## config.mk

```make
export PLATFORM = ihp-sg13g2
export DESIGN_NAME = fsk_demodulate
export DESIGN_NICKNAME = d
export VERILOG_FILES = /design/src/rtl/fsk_demodulate.sv
export SDC_FILE = /design/constraint.sdc
export NUM_CORES = 1
export LEC_CHECK = 0
export BUFFER_PORTS_ARGS = -buffer_cell sg13g2_buf_2
export CORE_MARGIN = 17
export CORE_UTILIZATION = 30
export DETAILED_ROUTE_END_ITERATION = 8
export PLACE_DENSITY_LB_ADDON = 0.05
export SYNTH_ARGS = -nofsm -noshare
export SYNTH_HDL_FRONTEND = slang
export SYNTH_SLANG_ARGS = --single-unit
```

## constraint.sdc

```tcl
create_clock -name clk -period 2.2 [get_ports clk]
set_input_delay 0.33 -clock clk [delete_from_list [all_inputs] [get_ports clk]]
set_output_delay 0.33 -clock clk [all_outputs]
set_load 0.05 [all_outputs]
```

## src/rtl/fsk_demodulate.sv

```systemverilog
// FSK receiver: counts rising edges per bit window, decides each bit by edge
// frequency and reassembles an NBITS codeword (LSB first) with a valid strobe.
module fsk_demodulate #(
  parameter int OVERSAMPLE = 4,
  parameter int BIT_CLKS   = 64,
  parameter int NBITS      = 14,
  parameter int THRESH     = 6,
  parameter int MIN_EDGES  = 2,
  parameter int MAX_EDGES  = 11,
  parameter int ALIGN      = 3
) (
  input  logic             clk,
  input  logic             reset,
  input  logic             fsk,
  output logic [NBITS-1:0] Hamcode,
  output logic             valid,
  output logic             err,
  output logic             busy
);

  localparam int AW = (ALIGN > 1) ? $clog2(ALIGN) : 1;
  localparam int WW = (BIT_CLKS > 1) ? $clog2(BIT_CLKS) : 1;
  localparam int IW = (NBITS > 1) ? $clog2(NBITS) : 1;

  localparam logic [AW-1:0] ALIGN_LAST = AW'(ALIGN - 1);
  localparam logic [WW-1:0] WIN_LAST   = WW'(BIT_CLKS - 1);
  localparam logic [IW-1:0] IDX_LAST   = IW'(NBITS - 1);
  localparam logic [3:0]    THR        = 4'(THRESH);
  localparam logic [3:0]    MIN_E      = 4'(MIN_EDGES);
  localparam logic [3:0]    MAX_E      = 4'(MAX_EDGES);

  // The bit window must span exactly 16 modulator clk2 periods.
  if (BIT_CLKS != 16 * OVERSAMPLE) begin : g_bad_window
    $error("BIT_CLKS must equal 16*OVERSAMPLE");
  end

  typedef enum logic {S_ALIGN, S_RUN} state_t;

  state_t           state, state_next;
  logic             sync_q, sync_qq, edge_q;
  logic [AW-1:0]    acnt;
  logic [WW-1:0]    wcnt;
  logic [3:0]       ecnt;
  logic [IW-1:0]    idx;
  logic [NBITS-1:0] shift;
  logic             ferr;

  logic             win_end;
  logic [3:0]       total;
  logic             bit_val;
  logic             sym_err;
  logic [NBITS-1:0] word;

  always_ff @(posedge clk) begin
    if (reset) state <= S_ALIGN;
    else       state <= state_next;
  end

  always_comb begin
    state_next = state;
    win_end    = 1'b0;
    case (state)
      S_ALIGN: if (acnt == ALIGN_LAST) state_next = S_RUN;
      S_RUN:   win_end = (wcnt == WIN_LAST);
      default: state_next = S_ALIGN;
    endcase
  end

  // Decision includes an edge arriving in the window's last cycle.
  always_comb begin
    total   = (edge_q && ecnt != 4'hF) ? ecnt + 4'd1 : ecnt;
    bit_val = (total > THR);
    sym_err = (total < MIN_E) || (total > MAX_E);
    word    = shift;
    word[idx] = bit_val;
  end

  assign busy = (state == S_RUN);

  always_ff @(posedge clk) begin
    if (reset) begin
      sync_q  <= 1'b0;
      sync_qq <= 1'b0;
      edge_q  <= 1'b0;
      acnt    <= '0;
      wcnt    <= '0;
      ecnt    <= '0;
      idx     <= '0;
      shift   <= '0;
      ferr    <= 1'b0;
      Hamcode <= '0;
      valid   <= 1'b0;
      err     <= 1'b0;
    end else begin
      sync_q  <= fsk;
      sync_qq <= sync_q;
      edge_q  <= sync_q & ~sync_qq;
      valid   <= 1'b0;
      if (state == S_ALIGN) begin
        acnt <= acnt + 1'b1;
      end else if (win_end) begin
        wcnt       <= '0;
        ecnt       <= '0;
        shift[idx] <= bit_val;
        if (idx == IDX_LAST) begin
          idx     <= '0;
          ferr    <= 1'b0;
          Hamcode <= word;
          err     <= ferr | sym_err;
          valid   <= 1'b1;
        end else begin
          idx  <= idx + 1'b1;
          ferr <= ferr | sym_err;
        end
      end else begin
        wcnt <= wcnt + 1'b1;
        ecnt <= total;
      end
    end
  end

endmodule

```

## ihp-sg13g2_excerpts/config.mk

```make
# Excerpt of ihp-sg13g2/config.mk
# The design's config.mk overrides what is set with ?=.
export DONT_USE_CELLS += \
sg13g2_lgcp_1 \
sg13g2_sighold \
sg13g2_slgcp_1 \
sg13g2_dfrbp_2
export IO_PLACER_V ?= Metal2
export IO_PLACER_H ?= Metal3
export MIN_ROUTING_LAYER    ?= Metal2
export MAX_ROUTING_LAYER    ?= Metal5
```

## ihp-sg13g2_excerpts/tech.lef

```lef
# Excerpt of ihp-sg13g2/lef/sg13g2_tech.lef
LAYER Metal1
  TYPE ROUTING ;
  DIRECTION HORIZONTAL ;
  PITCH 0.42 ;
  WIDTH 0.16 ;
END Metal1
LAYER Metal2
  TYPE ROUTING ;
  DIRECTION VERTICAL ;
  PITCH 0.48 ;
  WIDTH 0.20 ;
END Metal2
LAYER Metal3
  TYPE ROUTING ;
  DIRECTION HORIZONTAL ;
  PITCH 0.42 ;
  WIDTH 0.20 ;
END Metal3
LAYER Metal4
  TYPE ROUTING ;
  DIRECTION VERTICAL ;
  PITCH 0.48 ;
  WIDTH 0.20 ;
END Metal4
LAYER Metal5
  TYPE ROUTING ;
  DIRECTION HORIZONTAL ;
  PITCH 0.42 ;
  WIDTH 0.20 ;
END Metal5
# Excerpt of ihp-sg13g2/lef/sg13g2_stdcell.lef
SITE CoreSite
  CLASS CORE ;
  SIZE 0.48 BY 3.78 ;
END CoreSite
```

## ihp-sg13g2_excerpts/setRC.tcl

```tcl
# Excerpt of ihp-sg13g2/setRC.tcl
# Resistance in kohm and capacitance in pF, per um of wire. Final timing uses extracted values instead.
set_layer_rc -layer Metal2 -resistance 2.53519E-03 -capacitance 1.69121E-04
set_layer_rc -layer Metal3 -resistance 1.54329E-03 -capacitance 1.82832E-04
set_layer_rc -layer Metal4 -resistance 6.31424E-04 -capacitance 1.66454E-04
set_layer_rc -layer Metal5 -resistance 6.84051E-04 -capacitance 8.57431E-05
set_wire_rc -signal -resistance 2.07259E-03 -capacitance 1.73072E-04
set_wire_rc -clock -resistance 2.48603E-03 -capacitance 1.44812E-04
```

## ihp-sg13g2_excerpts/cells.lib

```liberty
/* Excerpt of the cell library that the flow read, with its values unchanged. It holds, for a
   selection of cell families, the type with the most total area after synthesis (run 1). It also
   covers part of the worst setup path after synthesis (run 1). Some of that path's arcs have their
   delay table, with only the index points near the path's slews and loads. The other tables are
   samples, cut to their first index points. Other cells, attributes and tables are omitted. */
/* ihp-sg13g2/lib/sg13g2_stdcell_typ_1p20V_25C.lib */
library (sg13g2_stdcell_typ_1p20V_25C) {
  delay_model : table_lookup;
  capacitive_load_unit (1,pf);
  leakage_power_unit : "1pW";
  time_unit : "1ns";
  voltage_unit : "1V";
  nom_temperature : 25;
  nom_voltage : 1.2;
  operating_conditions (sg13g2_stdcell_typ_1p20V_25C) {
    process : 1;
    temperature : 25;
    voltage : 1.2;
  }
  power_lut_template (POWER_7x7ds1) {
    variable_1 : input_transition_time;
    variable_2 : total_output_net_capacitance;
  }
  lu_table_template (TIMING_DELAY_7x7ds1) {
    variable_1 : input_net_transition;
    variable_2 : total_output_net_capacitance;
  }
  power_lut_template (passive_POWER_7x1ds1) {
    variable_1 : input_transition_time;
  }
  cell (sg13g2_and4_1) {
    area : 14.5152;
    pin (X) {
      direction : "output";
      function : "(A*B*C*D)";
      timing () {
        related_pin : "B";
        timing_sense : positive_unate;
        timing_type : combinational;
        cell_rise (TIMING_DELAY_7x7ds1) {
          index_1 ("0.174, 0.3294");
          index_2 ("0.001, 0.0234, 0.039");
          values ( \
            "0.18056, 0.26552, 0.311143", \
            "0.217087, 0.304998, 0.350972" \
          );
        }
      }
    }
    pin (A) {
      direction : "input";
      capacitance : 0.00236977;
    }
    pin (B) {
      direction : "input";
      capacitance : 0.00249579;
    }
    pin (C) {
      direction : "input";
      capacitance : 0.00249119;
    }
    pin (D) {
      direction : "input";
      capacitance : 0.00249915;
    }
  }
  cell (sg13g2_buf_4) {
    area : 14.5152;
    pin (X) {
      direction : "output";
      function : "A";
      timing () {
        related_pin : "A";
        timing_sense : positive_unate;
        timing_type : combinational;
        cell_fall (TIMING_DELAY_7x7ds1) {
          index_1 ("0.0186, 0.0966, 0.174");
          index_2 ("0.001, 0.0936");
          values ( \
            "0.0624446, 0.126646", \
            "0.0998451, 0.165055", \
            "0.124525, 0.191821" \
          );
        }
      }
    }
    pin (A) {
      direction : "input";
      capacitance : 0.00370215;
    }
  }
  cell (sg13g2_buf_8) {
    area : 23.5872;
    pin (X) {
      direction : "output";
      function : "A";
      timing () {
        related_pin : "A";
        timing_sense : positive_unate;
        timing_type : combinational;
        cell_rise (TIMING_DELAY_7x7ds1) {
          index_1 ("0.0186, 0.0966");
          index_2 ("0.001, 0.1872");
          values ( \
            "0.0558704, 0.128711", \
            "0.0936785, 0.167695" \
          );
        }
      }
    }
    pin (A) {
      direction : "input";
      capacitance : 0.00856578;
    }
  }
  cell (sg13g2_dfrbpq_1) {
    area : 48.9888;
    cell_leakage_power : 510.516;
    pin (Q) {
      direction : "output";
      function : "IQ";
      timing () {
        related_pin : "CLK";
        timing_sense : non_unate;
        timing_type : rising_edge;
        cell_rise (TIMING_DELAY_7x7ds1) {
          index_1 ("0.0186, 0.0966");
          index_2 ("0.0234, 0.039, 0.0648, 0.108");
          values ( \
            "0.221556, 0.264872, 0.336742, 0.456284", \
            "0.259702, 0.303134, 0.374646, 0.494267" \
          );
        }
      }
    }
    pin (CLK) {
      direction : "input";
      capacitance : 0.00276968;
      internal_power () {
        rise_power (passive_POWER_7x1ds1) {
          index_1 ("0.0186, 0.0966");
          values ( \
            "0.0110468, 0.0106605" \
          );
        }
      }
    }
    pin (D) {
      direction : "input";
      capacitance : 0.00141962;
    }
    pin (RESET_B) {
      direction : "input";
      capacitance : 0.00508666;
    }
    ff (IQ,IQN) {
      clear : "RESET_B'";
      clocked_on : "CLK";
      next_state : "D";
    }
  }
  cell (sg13g2_mux2_1) {
    area : 18.144;
    cell_leakage_power : 246.339;
    pin (X) {
      direction : "output";
      function : "(!S*A0)+(S*A1)";
    }
    pin (A0) {
      direction : "input";
      capacitance : 0.00278055;
    }
    pin (A1) {
      direction : "input";
      capacitance : 0.00288461;
    }
    pin (S) {
      direction : "input";
      capacitance : 0.00505031;
    }
  }
  cell (sg13g2_nand3b_1) {
    area : 12.7008;
    cell_leakage_power : 134.524;
    pin (Y) {
      direction : "output";
      function : "!(!A_N*B*C)";
      internal_power () {
        related_pin : "C";
        rise_power (POWER_7x7ds1) {
          index_1 ("0.0186, 0.0966");
          index_2 ("0.001, 0.0234");
          values ( \
            "0.0024699, 0.00248709", \
            "0.00226343, 0.00238221" \
          );
        }
      }
    }
    pin (A_N) {
      direction : "input";
      capacitance : 0.00222256;
    }
    pin (B) {
      direction : "input";
      capacitance : 0.00297309;
    }
    pin (C) {
      direction : "input";
      capacitance : 0.00298984;
    }
  }
  cell (sg13g2_nand4_1) {
    area : 10.8864;
    pin (Y) {
      direction : "output";
      function : "!(A*B*C*D)";
      timing () {
        related_pin : "A";
        timing_sense : negative_unate;
        timing_type : combinational;
        cell_fall (TIMING_DELAY_7x7ds1) {
          index_1 ("0.0186, 0.0966");
          index_2 ("0.001, 0.0234");
          values ( \
            "0.0571422, 0.23621", \
            "0.0832838, 0.269501" \
          );
        }
      }
    }
    pin (A) {
      direction : "input";
      capacitance : 0.00287103;
    }
    pin (B) {
      direction : "input";
      capacitance : 0.00301034;
    }
    pin (C) {
      direction : "input";
      capacitance : 0.00302907;
    }
    pin (D) {
      direction : "input";
      capacitance : 0.00299934;
    }
  }
  cell (sg13g2_nor2_1) {
    area : 7.2576;
    cell_leakage_power : 82.9235;
    pin (Y) {
      direction : "output";
      function : "!(A+B)";
    }
    pin (A) {
      direction : "input";
      capacitance : 0.00304068;
    }
    pin (B) {
      direction : "input";
      capacitance : 0.00291906;
    }
  }
  cell (sg13g2_o21ai_1) {
    area : 9.072;
    cell_leakage_power : 126.64;
    pin (Y) {
      direction : "output";
      function : "!((A1+A2)*B1)";
      timing () {
        related_pin : "A2";
        timing_sense : negative_unate;
        timing_type : combinational;
        cell_rise (TIMING_DELAY_7x7ds1) {
          index_1 ("0.0186, 0.0966");
          index_2 ("0.001, 0.0234");
          values ( \
            "0.0584838, 0.216364", \
            "0.0878974, 0.251992" \
          );
        }
      }
    }
    pin (A1) {
      direction : "input";
      capacitance : 0.00337155;
    }
    pin (A2) {
      direction : "input";
      capacitance : 0.0033406;
    }
    pin (B1) {
      direction : "input";
      capacitance : 0.00320963;
    }
  }
  cell (sg13g2_or2_1) {
    area : 9.072;
    pin (X) {
      direction : "output";
      function : "(A+B)";
      timing () {
        related_pin : "B";
        timing_sense : positive_unate;
        timing_type : combinational;
        cell_fall (TIMING_DELAY_7x7ds1) {
          index_1 ("0.0186, 0.0966");
          index_2 ("0.001, 0.0234");
          values ( \
            "0.0860163, 0.150795", \
            "0.117977, 0.183621" \
          );
        }
      }
    }
    pin (A) {
      direction : "input";
      capacitance : 0.00246875;
    }
    pin (B) {
      direction : "input";
      capacitance : 0.00229712;
    }
  }
}
```

## Yosys cells after proc, flatten, opt, wreduce, memory -nomap -nowiden

Cells that the tools add are included.

| cells by class | value |
|---|---|
| add/subtract/negate cells | 4 |
| $lt $le $gt $ge | 5 |
| eq/ne operators | 4 |
| multiplexer cells | 12 |
| bitwise gates (word level) | 5 |
| reduce and logical (&&, ||, !) cells | 6 |

Operators by type and width:

| cell | number |
|---|---|
| 14-bit bitwise mux | 1 |
| 4-bit two-way mux | 3 |
| 4-bit by 1-bit adder with 4-bit output (second input constant) | 2 |
| 6-bit by 1-bit adder with 6-bit output (second input constant) | 1 |
| 6-bit equality test (second input constant) | 1 |
| 1-bit two-way mux | 6 |
| 6-bit two-way mux | 1 |
| 4-bit by 5-bit less-than comparator with 1-bit output (second input constant) | 1 |
| 1-bit demux with 4-bit select | 1 |
| 4-bit equality test (second input constant) | 1 |
| 4-bit by 1-bit greater-or-equal comparator with 1-bit output (second input constant) | 1 |
| 4-bit by 3-bit greater-than comparator with 1-bit output (second input constant) | 1 |
| 4-bit greater-than comparator (second input constant) | 1 |
| 4-bit by 2-bit less-than comparator with 1-bit output (second input constant) | 1 |
| 4-bit inequality test (second input constant) | 1 |
| 1-bit NOT | 3 |
| 3-bit AND reduction | 1 |
| 3-bit OR reduction | 1 |
| 2-bit by 1-bit adder with 2-bit output (second input constant) | 1 |
| 2-bit equality test (second input constant) | 1 |
| 1-bit logical AND | 2 |
| 2-bit AND reduction | 1 |
| 1-bit AND | 1 |
| 1-bit logical OR | 1 |
| 1-bit bitwise OR | 1 |

| word-level totals | value |
|---|---|
| register bits after elaboration | 51 |
| input bits | 3 |
| output and inout port bits | 17 |
| logic and storage cells | 49 |

## Longest topological paths before layout

Gate-level depths: netlist (run 1).

| depth | value |
|---|---|
| depth after elaboration | 7 |
| gate-level depth with buffers | 8 |

## Worst setup path before layout (run 1)

No wires, ideal clock.

| timing | value |
|---|---|
| path kind | flip-flop to flip-flop |
| start | reg state, in the netlist busy |
| end | reg Hamcode[2] |
| setup time | 0.127 ns |
| arrival | 1.139 ns |
| data required time | 2.073 ns |
| slack | 0.935 ns |
| cell stages (with the launch flop) | 9 |
| period minus slack after synthesis | 1.265 ns |
| cells stage by stage | dfrbpq_1 -> and4_1 -> buf_8 -> nand4_1 -> buf_4 -> or2_1 -> buf_4 -> buf_8 -> o21ai_1 |

| on the way | value |
|---|---|
| cells in the longest elaborated chain, start to end | 2 |

Ends and longest elaborated chain:

| what | RTL line | source |
|---|---|---|
| start: declaration | 39 | `state_t state, state_next;` |
| start signal: assignment | 56 | `else state <= state_next;` |
| 1-bit two-way mux | 62 | `case (state)` |
| 3-bit AND reduction (no source line) * | - |  |
| end signal: assignment | 108 | `Hamcode <= word;` |
| end: declaration | 15 | `output logic [NBITS-1:0] Hamcode,` |

Every way passes the cells marked *; elsewhere a longest branch is shown, timed or not.
A chain may end at the register's enable or synchronous reset.

## Final worst setup path (run 1)

| timing | value |
|---|---|
| start | reg state, in the netlist busy |
| end | reg shift[7] |

| on the way | value |
|---|---|
| cells in the longest elaborated chain, start to end | 2 |

Ends and longest elaborated chain:

| what | RTL line | source |
|---|---|---|
| 1-bit two-way mux | 62 |  |
| 2-bit AND reduction (no source line) * | - |  |
| end signal: indexed assignment | 104 | `shift[idx] <= bit_val;` |
| end: declaration | 45 | `logic [NBITS-1:0] shift;` |

Marked as above.

## Use of the excerpt's cells after synthesis (run 1)

Instances and area:

| cell | number | area (sq um) |
|---|---|---|
| dfrbpq_1 | 50 | 2449.4 |
| nand3b_1 | 29 | 368.3 |
| o21ai_1 | 31 | 281.2 |
| mux2_1 | 12 | 217.7 |
| nor2_1 | 23 | 166.9 |
| buf_4 | 5 | 72.6 |
| buf_8 | 2 | 47.2 |
| nand4_1 | 3 | 32.7 |
| or2_1 | 2 | 18.1 |
| and4_1 | 1 | 14.5 |
| types not in the excerpt (19) | 98 | 865.4 |
| all cells | 256 | 4534.1 |

## Slew, load and delay along the worst setup path after synthesis (run 1)

No wires, ideal clock.

| start of the path | value |
|---|---|
| path kind | flip-flop to flip-flop |
| clock arrival at the launching flip-flop | 0.0000 ns |

Arc by arc:

| cell | pins | edge in and out | slew at the input (ns) | load (pF) | arc delay (ns) | output arrival (ns) |
|---|---|---|---|---|---|---|
| dfrbpq_1 | CLK to Q | rise to rise | 0.0000 | 0.0579 | 0.3085 | 0.3085 |
| and4_1 | B to X | rise to rise | 0.2415 | 0.0087 | 0.2261 | 0.5346 |
| buf_8 | A to X | rise to rise | 0.0642 | 0.0202 | 0.0856 | 0.6202 |
| nand4_1 | A to Y | rise to fall | 0.0257 | 0.0036 | 0.0800 | 0.7002 |
| buf_4 | A to X | fall to fall | 0.0813 | 0.0239 | 0.1086 | 0.8088 |
| or2_1 | B to X | fall to fall | 0.0349 | 0.0036 | 0.1001 | 0.9088 |
| buf_4 | A to X | fall to fall | 0.0299 | 0.0243 | 0.0841 | 0.9929 |
| buf_8 | A to X | fall to fall | 0.0337 | 0.0312 | 0.0809 | 1.0738 |
| o21ai_1 | A2 to Y | fall to rise | 0.0277 | 0.0014 | 0.0648 | 1.1386 |

| at the end point | value |
|---|---|
| arrival | 1.1386 ns |
| data required time | 2.0734 ns |
| slack | 0.9348 ns |

==> results.cfg, run 1 <==
[outcome]
status = finished, final reports clean

[clock_network]
cts-root-buf = buf_4
postCtsHoldBufs = 0
htree_levels = 3
clk_pin_slew_worst_paths_ps = 50
numCtsBuffers = 9
tritoncts = built
post-cts-setup-buffer-count = 0
postCtsResizedCells = 0
cts.sinks = 50
clock_latency_ps = 240
clock_path_buffers = 2

[synth]
synth_commonest_cells = dfrbpq_1, o21ai_1, nand3b_1
synth.distinct_cells = 29
syn-cell-area_um2 = 4534
ys.flop_type = dfrbpq_1
ys_seq_elements = 50
synth_most_common_cell = dfrbpq_1
seq_area_frac_synth = 0.5402
yosysTopAreaCell = dfrbpq_1
synth_area_leaders = dfrbpq_1, nand3b_1, o21ai_1, mux2_1, nor2_1
ys_warn_count = 1
synth_cells = 256
synth.top_cell.area_share = 0.5402
syn_area_per_cell_um2 = 17.71

[drt]
ant_nets = 0
dr.pass1.iters = 4
routedWlPerCell_um = 21.65
avgViaCountPerCell = 5.235
drc = 0
drt_iter0_markers = 53
vias = 1785
wl_mm = 7.381

[final_layout]
final_layout_size_suffix_gt1_frac = 0.08211
layout.cells.non_filler = 341
syn_to_final_growth_pct = 14.01
num-nets-final = 340
insertedDiodeCount = 0

[floorplanning]
design.core.area_um2 = 14810
chipWidth_um = 156.9
die_y_um = 156.9
initial_core_util = 0.3063
io_pins = 20
die_area_um2 = 24630
num_rows = 32
nWellTaps = 0

[global_route]
grt_max_degree = 9
use_metal3 = 0.06819
grt.total_usage = 0.04357
grt_pass1_vias = 1846
use_metal2 = 0.1108
grt_overflow = 0
use_metal4 = 0
grt_pass1_wl_mm = 11.79
antenna_found_initial = 0
busiest_layer = Metal2

[sta]
slew_violations = 0
setup_tns_ps = 0
relSlewSlack = 0.8869
max_freq_mhz = 728.1
fin_crit_sh = 0.6243
fin_worst_skew_ps = 3.338
rsz0062_at_grt = false
drv_fanout = 0
fin_crit_ps = 1373
finalHoldViolations = 0
hold_slack_ps = 234.1
worst_slew_pin_slew_ps = 283.5
setup_viol = 0

[power_and_ir_drop]
p_per_area_nw_per_um2 = 326.4
ir_worst_vdd_uv = 2363
p_total_mw = 1.687
p_leak_nw = 608.4

[critical_path]
crit_slowest_cell = nand2b_1
worstPathArrival_ps = 1480
crit_path_end_kind = register
start_kind = register
r2r_cells = 5
path_cells = nand4_1 -> nor2_1 -> nand2b_1 -> buf_1 -> o21ai_1
crit_family = simple AND/OR/NAND/NOR gates
worst-path-buf-inv = 1
path_max_fanout = 7
crit_type = reg2reg
slowest_delay_ps = 270
crit_required_ps = 2310
worst-path-stages = 5

[placement]
gp_congestion = 0.4493
port_buffers = 19
dp_hpwl_mm = 5.729
dp_cells = 326

[worst_hold_path]
min_path_type = reg2reg
worst_hold_path.num_cells = 1

[run]
drv_cap = 0
==> layout make-up <==
| type | count | area, um^2 |
|---|---|---|
| fillers | 1007 | 9636 |
| flip-flops and latches | 50 | 2449 |
| multi-input cells | 166 | 1760 |
| tie cells | 50 | 362.9 |
| repair buffers | 40 | 324.8 |
| clock buffers | 9 | 130.6 |
| inverters | 20 | 108.9 |
| clock inverters | 6 | 32.66 |
==> path summary, 6_finish.rpt <==
check	from	to	slack, ps
setup / recovery	busy	shift[7]	830
hold reg to reg	sync_qq	edge_q	230
setup reg to reg	busy	shift[7]	830
hold / removal	sync_qq	edge_q	230
==> layer usage <==
metal	wire length (um)	up-vias
Metal1	-	1016
Metal2	4250	759
Metal3	3115	10
Metal4	15	0
Metal5	0	-
==> cells by family (layout without fill, tap and decap cells) <==
kind of cell / after synthesis / after routing / share of synthesized area
and+or+nand+nor: 102 / 102 / 0.2201
buffers and inverters: 39 / 75 / 0.07003
muxes: 12 / 12 / 0.04802
DFF: 50 / 50 / 0.5402
other: 1 / 50 / 0.001601
xor gates and xnor gates: 9 / 9 / 0.02881
AOI/OAI and AO/OA: 43 / 43 / 0.09123
==> placed cells by master, fill, tap and decap left out <==
cell type and n:
o21ai_1 31, nor3_1 12, and4_1 1, xor2_1 4, buf_4 9, and3_1 1
nand4_1 3, or4_1 1, dfrbpq_1 50, inv_1 26, a21o_1 3, tiehi 50
xnor2_1 5, a21oi_1 6, a22oi_1 1, mux2_1 12, or2_1 2, nand3_1 6
buf_2 19, nor4_1 1, nor2b_1 6, and2_1 4, nand2b_1 6, nor2_1 23
nand2_1 7, a221oi_1 2, nand3b_1 29, buf_1 21
==> sequential cells by signal, indices dropped and copies added, names as in the netlist <==
name	count
busy	1
sync_q	1
valid	1
acnt	2
ecnt	4
idx	4
shift	13
wcnt	6
ferr	1
err	1
sync_qq	1
Hamcode	14
edge_q	1
==> where the power goes <==
group | internal, mW | switching (mW)
Sequential | 1.25 | 0.0101
Clock | 0.159 | 0.207
Combinational | 0.0251 | 0.0374
==> stage by stage <==
step	utilization	cell area [um^2]	setup slack, ps
6_report	0.3491	5169	826.5
5_1_grt	0.3491	5169	622.9
4_1_cts	0.3491	5169	768.0
3_5_place_dp	0.3381	5006	793.8
3_3_place_gp	0.3381	5006	837.6
2_1_floorplan	-	4890	934.8
No activity file was read; power rests on OpenSTA's default activity.
==> inputs of run 2 (changes only) <==
==> constraint.sdc (replaced) <==
create_clock -name clk -period 1.4 [get_ports clk]
set_input_delay 0.21 -clock clk [delete_from_list [all_inputs] [get_ports clk]]
set_output_delay 0.21 -clock clk [all_outputs]
set_load 0.05 [all_outputs]
==> results.cfg, run 2 (synthesized netlist as in run 1, its figures left out) <==
[drt]
routedWlPerCell_um = 22.10
avgViaCountPerCell = 5.335
wl_metal4_um = 21
metal3_length_mm = 3.391
drt_iter0_markers = 54
wl_mm = 7.646
ant_nets = 0
drc = 0
vias = 1846
dr.pass1.iters = 4
metal2Wirelength_mm = 4.233

[floorplanning]
nWellTaps = 0
design.core.area_um2 = 14810
num_rows = 32
die_y_um = 156.9
chipWidth_um = 156.9
initial_core_util = 0.3063
die_area_um2 = 24630
io_pins = 20

[sta]
finalHoldViolations = 0
slew_violations = 0
relSlewSlack = 0.8574
max_freq_mhz = 849.5
setup_tns_ps = 0
fin_ws_ps = 222.8
worst_slew_pin_slew_ps = 357.5
fin_worst_skew_ps = 7.948
hold_slack_ps = 120.4
fin_crit_sh = 0.8409
rsz0062_at_grt = false
fin_crit_ps = 1177
drv_fanout = 0
setup_viol = 0

[final_layout]
multi_input_area_um2 = 1760
regArea_um2 = 2449
final_cell_mix = dfrbpq_1, tiehi, o21ai_1, nand3b_1, inv_1
syn_to_final_growth_pct = 15.41
num-nets-final = 345
regMostFlops = Hamcode
insertedDiodeCount = 0
final_layout_size_suffix_gt1_frac = 0.09249
largest_reg_flops = 14
final_util = 0.3534
nFillCells = 977
largestRegisters = Hamcode (14), shift (13), wcnt (6)

[critical_path]
start_kind = register
worstPathArrival_ps = 1290
crit_required_ps = 1510
crit_slowest_cell = dfrbpq_1
path_cells = and4_1 -> buf_1 -> nand2_1 -> buf_2 -> o21ai_1 -> a221oi_1
crit_type = reg2reg
slowest_delay_ps = 230
path_max_fanout = 7
crit_path_end_kind = register

[global_route]
grt.total_usage = 0.04511
grt_overflow = 0
grt_max_degree = 9
grt_pass1_vias = 1961
antenna_found_initial = 0
grt_pass1_wl_mm = 12.28

[run]
drv_cap = 0

[clock_network]
cts-root-buf = buf_4
clock_latency_ps = 240
clock_path_buffers = 2
tritoncts = built
numCtsBuffers = 9
post-cts-setup-buffer-count = 0
htree_levels = 3
postCtsHoldBufs = 0
postCtsResizedCells = 0
cts.sinks = 50
clk_pin_slew_worst_paths_ps = 50

[power_and_ir_drop]
p_total_mw = 2.673
p_per_area_nw_per_um2 = 510.9
p_leak_nw = 611.4
ir_worst_vdd_uv = 5876

[placement]
dp_hpwl_mm = 5.746
pre_cts_slack_ps = 208.8
gp_congestion = 0.4482
port_buffers = 19

[outcome]
status = finished, final reports clean

[worst_hold_path]
min_path_type = in2reg
[run 2: routing by layer]
layer / up-vias / GRT usage / part of all wire
Metal3: 16 / 0.07193 / 0.44
Metal5: - / 0 / 0
Metal4: 0 / 0 / 0.0027
Metal1: 1030 / - / -
Metal2: 800 / 0.1130 / 0.55
[run 2: worst paths after layout]
path                            depth (start not counted)       to  startpoint  slack [ps]
worst max register to register                          6  ecnt[1]     wcnt[0]         220
worst min register to register                          1   edge_q     sync_qq         240
worst min-delay path                                    2   sync_q         fsk         120
worst max-delay path                                    6  ecnt[1]     wcnt[0]         220
[run 2: final cells by class]
class,count,share of cell area
Clock buffer,9,0.02497
Timing Repair Buffer,45,0.07420
Inverter,20,0.02080
Sequential cell,50,0.4681
Tie cell,50,0.06935
Multi-Input combinational cell,166,0.3363
Clock inverter,6,0.006241
[run 2: through the flow]
step	cell area, um^2	cells
2_1_floorplan	4890	305
3_3_place_gp	5069	331
3_5_place_dp	5069	331
4_1_cts	5233	346
5_1_grt	5233	346
6_report	5233	346
[run 2: where the power goes]
| group | total [mW] | internal (mW) | switching, mW |
|---|---|---|---|
| clock network | 0.596 | 0.251 | 0.345 |
| registers | 1.97 | 1.96 | 0.0129 |
| logic | 0.105 | 0.0414 | 0.0637 |
[run 2: worst max-delay path, delay by kind of cell (launching register included)]
kind,cells,cell delay (ps)
AND/OR/NAND/NOR,2,360
buffers and inverters,2,300
flip-flops,1,230
AO/OA/AOI/OAI,2,150
==> inputs of run 3 (changes only) <==
==> constraint.sdc (replaced) <==
create_clock -name clk -period 1.2 [get_ports clk]
set_input_delay 0.18 -clock clk [delete_from_list [all_inputs] [get_ports clk]]
set_output_delay 0.18 -clock clk [all_outputs]
set_load 0.05 [all_outputs]
==> results.cfg, run 3 (synthesized netlist as in run 1, its figures left out) <==
[critical_path]
crit_family = simple AND/OR/NAND/NOR gates
crit_required_ps = 1310
slowest_delay_ps = 250
path_cells = buf_1 -> nand2b_1 -> nor3_1 -> mux2_1 -> o21ai_1
crit_path_end_kind = register
r2r_slack_ps = 110
crit_type = reg2reg
path_max_fanout = 7
worst-path-buf-inv = 1
start_kind = register
crit_slowest_cell = dfrbpq_1
worstPathArrival_ps = 1200

[floorplanning]
design.core.area_um2 = 14810
initial_core_util = 0.3063
io_pins = 20
die_y_um = 156.9
die_area_um2 = 24630
num_rows = 32
nWellTaps = 0
chipWidth_um = 156.9

[final_layout]
num-nets-final = 354
regMostFlops = Hamcode
regArea_um2 = 2451
largest_reg_flops = 14
final_layout_size_suffix_gt1_frac = 0.1124
syn_to_final_growth_pct = 16.93
nFillCells = 994
multi_input_area_um2 = 1764
insertedDiodeCount = 0
layout_commonest_cell = tiehi
final_cell_mix = tiehi, dfrbpq_1, o21ai_1, nand3b_1, buf_2
largestRegisters = Hamcode (14), shift (13), wcnt (6)

[sta]
setup_viol = 0
finalHoldViolations = 0
slew_violations = 0
fin_ws_ps = 107.4
worst_slew_pin_slew_ps = 263.6
fin_crit_sh = 0.9105
fin_crit_ps = 1093
relSlewSlack = 0.8949
rsz0062_at_grt = false
fin_worst_skew_ps = 7.758
setup_tns_ps = 0
drv_fanout = 0
max_freq_mhz = 915.2

[run]
drv_cap = 0

[placement]
gp_congestion = 0.4458
port_buffers = 19
dp_hpwl_mm = 5.958
pre_cts_slack_ps = 25.81

[global_route]
grt_overflow = 0
grt_max_degree = 9
antenna_found_initial = 0
grt.total_usage = 0.04613
grt_pass1_vias = 2053
grt_pass1_wl_mm = 12.63

[power_and_ir_drop]
p_per_area_nw_per_um2 = 587.2
ir_worst_vdd_uv = 5801
p_leak_nw = 602.2

[clock_network]
numCtsBuffers = 9
cts-root-buf = buf_4
clock_latency_ps = 240
htree_levels = 3
postCtsHoldBufs = 0
clock_path_buffers = 2
tritoncts = built
clk_pin_slew_worst_paths_ps = 50
cts.sinks = 50

[drt]
drt_iter0_markers = 62
drc = 0
dr.pass1.iters = 4
metal2Wirelength_mm = 4.199
vias = 1911
avgViaCountPerCell = 5.368
routedWlPerCell_um = 21.72
wl_metal4_um = 155
metal3_length_mm = 3.376
wl_mm = 7.731
ant_nets = 0

[outcome]
status = finished, final reports clean

[worst_hold_path]
min_path_type = in2reg
## run 3: cell count changes in the layout (fill, tap and decap cells not counted)
cell      previous run  this run
dfrbpq_2             0         1
buf_1               22        26
buf_8                1         0
dfrbpq_1            50        49
nor2_1              23        22
nor2_2               0         1
buf_2               21        29
buf_4               10         9
## run 3: final cells by class
type	instances	area share
flip-flops and latches	50	0.4624
multi-input cells	166	0.3326
repair buffers	54	0.08385
tie cells	50	0.06845
clock buffers	10	0.02601
inverters	20	0.02053
clock inverters	6	0.006160
## run 3: worst paths after layout
kind            from    endpoint  depth (start not counted)
max reg2reg   idx[1]  Hamcode[2]                          5
max           idx[1]  Hamcode[2]                          5
min reg2reg  sync_qq      edge_q                          1
min              fsk      sync_q                          2
## run 3: metal layers
metal,vias up,share of wire,GRT usage
Metal1,1054,-,-
Metal4,0,0.020,0
Metal5,-,0,0
Metal2,837,0.54,0.1173
Metal3,20,0.44,0.07222
## run 3: through the flow
stage               hold WS, ps  utilization  cell area, um^2  std cells  power [mW]
finish                    100.1       0.3581             5302        356       3.113
global route              68.17       0.3581             5302        356       3.232
CTS                       82.12       0.3561             5273        354       3.158
detailed placement        220.6       0.3446             5102        338       2.460
global placement          218.8       0.3446             5102        338       2.461
floorplan                 214.4            -             4892        305       2.429
## run 3: power by group
part | switching, mW | total (mW) | internal [mW]
Sequential | 0.0150 | 2.30 | 2.29
Clock | 0.386 | 0.687 | 0.301
Combinational | 0.0735 | 0.122 | 0.0488
## run 3: timing repair
item / CTS / global route
setup buffers: 0 / 2
resized for setup: 0 / 6
setup endpoints to repair: 0 / 19
## run 3: worst reg2reg max path, stage delays in order, from the launching register on
cell and delay, ps:
dfrbpq_1 250, buf_1 120, nand2b_1 100, nor3_1 180, mux2_1 220, o21ai_1 90
